**src/rtl/mem_arb_pkg.sv**
```systemverilog
// rtl/mem_arb_pkg.sv - shared types and default widths for the memory port arbiter
package mem_arb_pkg;

  typedef enum logic [1:0] {
    IDLE   = 2'd0,
    BUSY_I = 2'd1,
    BUSY_D = 2'd2
  } arb_state_t;

  typedef logic [1:0] gnt_t;

  localparam gnt_t GNT_NONE = 2'd0;
  localparam gnt_t GNT_I    = 2'd1;
  localparam gnt_t GNT_D    = 2'd2;

  localparam int DEF_ADDR_W     = 64;
  localparam int DEF_DATA_W     = 64;
  localparam int DEF_INSTR_W    = 32;
  localparam int DEF_MEM_LAT    = 2;
  localparam int DEF_STARVE_MAX = 4;

endpackage

```
**src/rtl/arb_lat_counter.sv**
```systemverilog
// rtl/arb_lat_counter.sv - loadable down-counter timing one memory access
module arb_lat_counter
  import mem_arb_pkg::*;
#(
  parameter int MEM_LAT = DEF_MEM_LAT,
  parameter int CNT_W   = $clog2(MEM_LAT + 1)
) (
  input  logic             clock,
  input  logic             reset,
  input  logic             load,
  input  logic             dec,
  output logic [CNT_W-1:0] cnt,
  output logic             zero
);

  always_ff @(posedge clock or negedge reset) begin
    if (!reset) begin
      cnt <= '0;
    end else if (load) begin
      cnt <= CNT_W'(MEM_LAT);
    end else if (dec && (cnt != '0)) begin
      cnt <= cnt - CNT_W'(1);
    end
  end

  assign zero = (cnt == '0);

endmodule

```
**src/rtl/mem_port_arbiter.sv**
```systemverilog
// rtl/mem_port_arbiter.sv - fetch/data arbiter for one fixed-latency memory port
// Optional ARB_PERF_CNT_EN adds saturating stall-cycle counters.
module mem_port_arbiter
  import mem_arb_pkg::*;
#(
  parameter int ADDR_W     = DEF_ADDR_W,
  parameter int DATA_W     = DEF_DATA_W,
  parameter int INSTR_W    = DEF_INSTR_W,
  parameter int MEM_LAT    = DEF_MEM_LAT,
  parameter int STARVE_MAX = DEF_STARVE_MAX
) (
  input  logic               clock,
  input  logic               reset,
  input  logic               if_req,
  input  logic [ADDR_W-1:0]  if_addr,
  output logic [INSTR_W-1:0] if_rdata,
  output logic               if_ack,
  input  logic               d_req,
  input  logic               d_we,
  input  logic [ADDR_W-1:0]  d_addr,
  input  logic [DATA_W-1:0]  d_wdata,
  output logic [DATA_W-1:0]  d_rdata,
  output logic               d_ack,
  output logic               mem_en,
  output logic               mem_we,
  output logic [ADDR_W-1:0]  mem_addr,
  output logic [DATA_W-1:0]  mem_wdata,
  input  logic [DATA_W-1:0]  mem_rdata,
  output logic               stall_if,
  output logic               stall_mem
`ifdef ARB_PERF_CNT_EN
  ,
  output logic [31:0]        perf_if_stall,
  output logic [31:0]        perf_d_stall
`endif
);

  localparam int CNT_W = $clog2(MEM_LAT + 1);
  localparam int SW    = (STARVE_MAX < 1) ? 1 : $clog2(STARVE_MAX + 1);

  if (MEM_LAT < 1) begin : g_bad_lat
    $error("mem_port_arbiter: MEM_LAT must be >= 1");
  end

  arb_state_t         state_q, state_d;
  gnt_t               gnt;
  logic [CNT_W-1:0]   cnt;
  logic               cnt_zero;
  logic               busy;
  logic               first_cyc;
  logic               starved;
  logic [SW-1:0]      starve_q;
  logic [ADDR_W-1:0]  addr_q;
  logic               we_q;
  logic [DATA_W-1:0]  wdata_q;
  logic [INSTR_W-1:0] if_rdata_q;
  logic [DATA_W-1:0]  d_rdata_q;

  arb_lat_counter #(
    .MEM_LAT (MEM_LAT),
    .CNT_W   (CNT_W)
  ) u_lat_cnt (
    .clock (clock),
    .reset (reset),
    .load  (gnt != GNT_NONE),
    .dec   (busy),
    .cnt   (cnt),
    .zero  (cnt_zero)
  );

  assign busy      = (state_q != IDLE);
  assign first_cyc = busy && (cnt == CNT_W'(MEM_LAT));
  assign starved   = (starve_q == SW'(STARVE_MAX));

  // Data wins ties so loads/stores drain first, unless fetch has waited too long.
  always_comb begin
    gnt = GNT_NONE;
    if (state_q == IDLE) begin
      if (d_req && if_req) begin
        gnt = starved ? GNT_I : GNT_D;
      end else if (d_req) begin
        gnt = GNT_D;
      end else if (if_req) begin
        gnt = GNT_I;
      end
    end
  end

  always_comb begin
    state_d = state_q;
    case (state_q)
      IDLE: begin
        if (gnt == GNT_D) begin
          state_d = BUSY_D;
        end else if (gnt == GNT_I) begin
          state_d = BUSY_I;
        end
      end
      BUSY_I, BUSY_D: begin
        if (cnt_zero) begin
          state_d = IDLE;
        end
      end
      default: state_d = IDLE;
    endcase
  end

  always_ff @(posedge clock or negedge reset) begin
    if (!reset) begin
      state_q    <= IDLE;
      addr_q     <= '0;
      we_q       <= 1'b0;
      wdata_q    <= '0;
      if_rdata_q <= '0;
      d_rdata_q  <= '0;
      starve_q   <= '0;
    end else begin
      state_q <= state_d;
      if (gnt == GNT_D) begin
        addr_q  <= d_addr;
        we_q    <= d_we;
        wdata_q <= d_wdata;
      end else if (gnt == GNT_I) begin
        addr_q  <= if_addr;
        we_q    <= 1'b0;
        wdata_q <= '0;
      end
      if (if_ack) begin
        if_rdata_q <= mem_rdata[INSTR_W-1:0];
      end
      if (d_ack && !we_q) begin
        d_rdata_q <= mem_rdata;
      end
      // Counts data grants that overtook a waiting fetch.
      if (gnt == GNT_D && if_req) begin
        if (!starved) begin
          starve_q <= starve_q + SW'(1);
        end
      end else if (gnt == GNT_I || (state_q == IDLE && !if_req)) begin
        starve_q <= '0;
      end
    end
  end

  assign if_ack    = (state_q == BUSY_I) && cnt_zero;
  assign d_ack     = (state_q == BUSY_D) && cnt_zero;
  assign stall_if  = reset && if_req && !if_ack;
  assign stall_mem = reset && d_req && !d_ack;

  assign mem_en    = first_cyc;
  assign mem_we    = first_cyc && we_q;
  assign mem_addr  = addr_q;
  assign mem_wdata = wdata_q;

  assign if_rdata  = if_ack ? mem_rdata[INSTR_W-1:0] : if_rdata_q;
  assign d_rdata   = (d_ack && !we_q) ? mem_rdata : d_rdata_q;

`ifdef ARB_PERF_CNT_EN
  always_ff @(posedge clock or negedge reset) begin
    if (!reset) begin
      perf_if_stall <= '0;
      perf_d_stall  <= '0;
    end else begin
      if (stall_if && (perf_if_stall != '1)) begin
        perf_if_stall <= perf_if_stall + 32'd1;
      end
      if (stall_mem && (perf_d_stall != '1)) begin
        perf_d_stall <= perf_d_stall + 32'd1;
      end
    end
  end
`endif

endmodule
```
**config.mk**
```make
export PLATFORM = ihp-sg13g2
export DESIGN_NAME = mem_port_arbiter
export DESIGN_NICKNAME = d
export VERILOG_FILES = /design/src/rtl/mem_arb_pkg.sv /design/src/rtl/arb_lat_counter.sv /design/src/rtl/mem_port_arbiter.sv
export SDC_FILE = /design/constraint.sdc
export NUM_CORES = 1
export LEC_CHECK = 0
export BUFFER_PORTS_ARGS = -buffer_cell sg13g2_buf_4
export CORE_ASPECT_RATIO = 1.75
export CORE_MARGIN = 20
export CORE_UTILIZATION = 30
export CTS_CLUSTER_DIAMETER = 50
export DETAILED_ROUTE_END_ITERATION = 8
export PLACE_DENSITY = 0.59
export SLEW_MARGIN = 30
export SYNTH_ARGS = -nofsm -noshare
export SYNTH_HDL_FRONTEND = slang
export SYNTH_SLANG_ARGS = --single-unit
```
**constraint.sdc**
```tcl
create_clock -name clock -period 1.9 [get_ports clock]
set_input_delay 0.38 -clock clock [delete_from_list [all_inputs] [get_ports clock]]
set_output_delay 0.38 -clock clock [all_outputs]
set_load 0.005 [all_outputs]
```
## Word-level counts from Yosys, hierarchy flattened

Index checks and enable logic that the tools add are counted.

- Bits in registers: 232
- Input bits: 261

- Add/subtract/negate cells: 2
- Reduce and logical (&&, ||, !) cells: 29
- Equal/unequal tests: 9
- Multiplexer cells: 22

Operator list:

| kind | number |
|---|---|
| $mux W64 | 5 |
| $mux W32 | 1 |
| $mux W2 | 9 |
| $logic_and A1 B1 Y1 | 13 |
| $reduce_bool A2 Y1 | 6 |
| $mux W3 | 3 |
| $eq A2 B2 Y1 const B | 3 |
| $eq A2 B1 Y1 const B | 2 |
| $logic_not A1 Y1 | 4 |
| $logic_not A2 Y1 | 2 |
| $ne A2 B2 Y1 const B | 2 |
| $pmux W2 S2 | 1 |
| $reduce_and A2 Y1 | 2 |
| $add A3 B1 Y3 const B | 1 |
| $eq A3 B3 Y1 const B | 1 |
| $mux W1 | 3 |
| $ne A3 B3 Y1 const B | 1 |
| $reduce_or A2 Y1 | 1 |
| $sub A2 B1 Y2 const B | 1 |
| $logic_or A1 B1 Y1 | 1 |

## Depth between registers and ports, before layout

- Word-level depth: 8
- Mapped depth: 9
- Gate-level depth less buffers: 4

## Hierarchy

A second synthesis with hierarchy kept.

- Cell total of the unflattened synthesis: 970
- Area total of the unflattened synthesis: 18863.7 µm²

By module, submodules not included:

| module | area an instance (µm²) | instances | cells each | seq. area each (µm²) |
|---|---|---|---|---|
| mem_port_arbiter | 18705.8 | 1 | 962 | 11267.4 |
| arb_lat_counter | 157.9 | 1 | 8 | 98.0 |

## Least setup slack after synthesis

OpenSTA, ideal clock, no wires.

- Kind: flip-flop to output port
- From: register u_lat_cnt.cnt[0]
- To: output d_rdata[10]
- Required time: 1.520 ns
- Path buffers: 2
- Slack: 0.663 ns
- Arrival time: 0.857 ns
- Stages on the path, launching flop included: 7
- Path through: dfrbpq_1 > nor2_2 > nand3b_1 > nor2_1 > buf_8 > buf_8 > mux2_1

- Word-level cells in the longest chain between the ends: 4

RTL lines:

| element | RTL line | RTL |
|---|---|---|
| start: declaration | arb_lat_counter.sv:12 | `output logic [CNT_W-1:0] cnt,` |
| start signal: assignment | arb_lat_counter.sv:20 | `cnt <= CNT_W'(MEM_LAT);` |
| start signal: assignment | arb_lat_counter.sv:22 | `cnt <= cnt - CNT_W'(1);` |
| $logic_not A2 Y1 | arb_lat_counter.sv:26 | `assign zero = (cnt == '0);` |
| $logic_and A1 B1 Y1 | mem_port_arbiter.sv:146 | `assign d_ack = (state_q == BUSY_D) && cnt_zero;` |
| $logic_and A1 B1 Y1 | mem_port_arbiter.sv:156 | `assign d_rdata = (d_ack && !we_q) ? mem_rdata : d_rdata_q;` |
| $mux W64 | - |  |
| end: declaration | mem_port_arbiter.sv:22 | `output logic [DATA_W-1:0] d_rdata,` |

Every way passes these cells.

## Final worst setup path

- From: register u_lat_cnt.cnt[0]
- To: output d_rdata[15]

The elaborated chain is that of the path after synthesis.

==> reports/metrics.cfg <==
[global_route]
grt_pass1_wl_um = 78410
grt_pass1_vias = 9490
gr-usage-all-layers_pct = 8.423
grt_overflow = 0
grt_max_degree = 9
grt_antenna_before_repair = 0

[setup_path]
required_ns = 1.52
critPathLaunchType = register
r2r_slack_ns = 0.33
critPathKind = register to output port
worstPathArrival_ns = 1.40
crit_fanout = 8
end_kind = output port
r2r_start = state_q[1]
cp-startpoint = u_lat_cnt.cnt[0]

[routing]
routed-wl-metal3_um = 26090
drt-metal2-wl_um = 28600
wl_per_cell_um = 34.67
drc = 0
dr.pass1.iters = 5
via_count = 8856
metal4_length_um = 916
vias_per_cell = 5.521
drt_iter0_drc = 427
ant_nets = 0
top_layer = Metal5
totalWireLength_um = 55610

[logic_synthesis]
synth_nets = 1222
synth.top_cell.area_share_pct = 59.88
synth_seq_cells = 232
synth_area_sq_mm = 0.01898
yosys-top-cells-area = dfrbpq_1 (60%), mux2_1 (9.3%), nand2_1 (5.2%)
synth_xor_area_share_pct = 0
yosys.area_share.simple_pct = 17.34
synth_cell_types = 24
muxShareOfSynthArea_pct = 9.273
synth-seq-area-share_pct = 59.88
synth-compound-area-share_pct = 3.546
synthCells = 961
synth_comb_area_leader = simple AND/OR/NAND/NOR gates
synth_area_leader_cell = dfrbpq_1
syn_area_per_cell_sq_um = 19.75
yosys_warnings = 1

[floorplan]
rows = 87
core_area_sq_mm = 0.06235
dieArea_sq_mm = 0.08578
die-width_um = 230.1
die_height_um = 372.7
start_util_pct = 30.44
nWellTaps = 0
ios = 491

[sta]
hold_violations = 0
period_share_pct = 93.84
skew_ns = 0.008122
rsz0062_at_grt = true
period_minus_slack_ns = 1.783
max_freq_mhz = 560.8
hold_ws_ns = 0.2817
drv_fanout = 0
drv_slew = 0
worstMarginPinSlew_ns = 0.3350
relSlewSlack_pct = 86.64
final.setup.worst_slack_ns = 0.1170
setup_viol = 0

[placement]
placed_area_sq_mm = 0.02624
dp_hpwl_um = 47410
portBuffers = 490
dp_worst_setup_slack_ns = 0.2397
globalplace.congestion = 0.6204

[cts]
tritoncts = built
cts_buffer_depth = 3
h-tree-depth = 3
root_buffer = buf_16
clk_latency_ns = 0.27
cts-buffers-inserted = 42
clock_sinks = 232
cts_hold_buf = 0
clkSlewWorstSetupHoldPaths_ns = 0.02

[pwr]
netSwitchingPower_mw = 5.513
pwr-share-seq_pct = 44.5
p_int_mw = 18.09
p_leak_nw = 2357
p_comb_share_pct = 31.7
power.density_mw_per_mm2 = 822.4
peakVddDrop_v = 0.008497
p_clk_share_pct = 23.8
switching_share_pct = 23.36

[layout]
fin_util_pct = 46.03
final_design_area_no_fill_sq_mm = 0.02870
area_growth_pct = 51.20
drive_gt1_share_pct = 36.53
final_nets = 1848
antenna_cells = 0

[min_path]
min_from = mem_wdata[31]
worstHoldPathType = register to register

[run_status]
status = complete, no violations

[job]
max_cap_violations = 0

-- cell usage in the layout, fill, tap and decap left out, types with 2 or more instances in the layout --
master	instances
a21oi_1	2
and3_1	2
buf_1	132
buf_16	50
buf_2	22
buf_4	498
buf_8	7
dfrbpq_1	232
inv_1	139
inv_2	2
mux2_1	97
nand2_1	135
nand2b_1	3
nand3b_1	65
nand4_1	64
nor2_1	3
nor2_2	3
nor3_1	67
o21ai_1	71
or2_1	3
-- metal layers --
metal	vias to the layer above	track usage, %
Metal1	4670	-
Metal2	4046	20.32
Metal3	137	13.80
Metal4	3	0.1609
Metal5	-	0
-- cells by family (layout without fill, tap and decap cells) --
kind of cell	after synthesis	in the layout
compound gates	74	74
mux	97	97
flops	232	232
buf+inv	208	851
simple gates	350	350
-- cell usage after synthesis --
cell and instances:
o21ai_1 71, nand2b_1 3, inv_1 134, nor2_2 2
nor2b_1 1, or2_2 1, and2_1 1, buf_2 17
a22oi_1 1, nand2b_2 1, nor2_1 4, buf_8 21
buf_1 27, buf_16 6, nand4_1 64, or2_1 3
dfrbpq_1 232, and3_1 2, mux2_1 97, nand2_1 136
a21oi_1 2, nand3b_1 65, nor3_1 67, buf_4 3
-- critical path: stages (launching register included) --
cell and delay, ns:
dfrbpq_1 0.19, nor2_2 0.09, nand3b_1 0.14, nor2_2 0.09
buf_8 0.11, buf_1 0.22, mux2_1 0.23, buf_4 0.08
-- flip-flops by register name, indices dropped and copies added (netlist names) --
register       flops
we_q               1
mem_wdata         64
u_lat_cnt.cnt      2
mem_addr          64
if_rdata_q        32
state_q            2
starve_q           3
d_rdata_q         64
-- power by group through the flow --
stage | logic (mW) | clock network [mW] | registers [mW]
4_1_cts | 7.60 | 5.69 | 10.5
6_report | 7.48 | 5.63 | 10.5
2_1_floorplan | 3.13 | 0 | 10.4
3_5_place_dp | 7.54 | 0 | 10.6
3_3_place_gp | 7.52 | 0 | 10.5
5_1_grt | 8.17 | 5.87 | 10.7
-- stage by stage --
stage | std cells | total power [mW] | setup TNS (ns)
floorplan | 961 | 13.49 | 0
global placement | 1538 | 18.03 | 0
finish | 1604 | 23.60 | 0
CTS | 1601 | 23.80 | 0
global route | 1604 | 24.70 | -0.5841
detailed placement | 1539 | 18.10 | 0
-- final timing paths --
path,to,cells after the start
worst max register to register,mem_wdata[50],8
worst min-delay path,mem_wdata[31],2
worst max-delay path,d_rdata[15],7
min in group asynchronous,mem_addr[61],2
max in group asynchronous,d_rdata_q[37],4
worst min register to register,mem_wdata[31],2
-- area by class of cell --
class	count	area, sq um
clock buffers	53	2339
multi-input cells	521	5732
repair buffers	656	8481
fillers	3649	33650
clock inverters	8	52.62
inverters	134	729.4
flip-flops and latches	232	11370
-- what timing repair did --
item	CTS	global route
setup buffers	1	3
pin swaps	0	1
endpoints found under the setup margin	63	57
gates cloned	0	0
gates resized for setup	4	3
(Power assumes the default switching activity.)
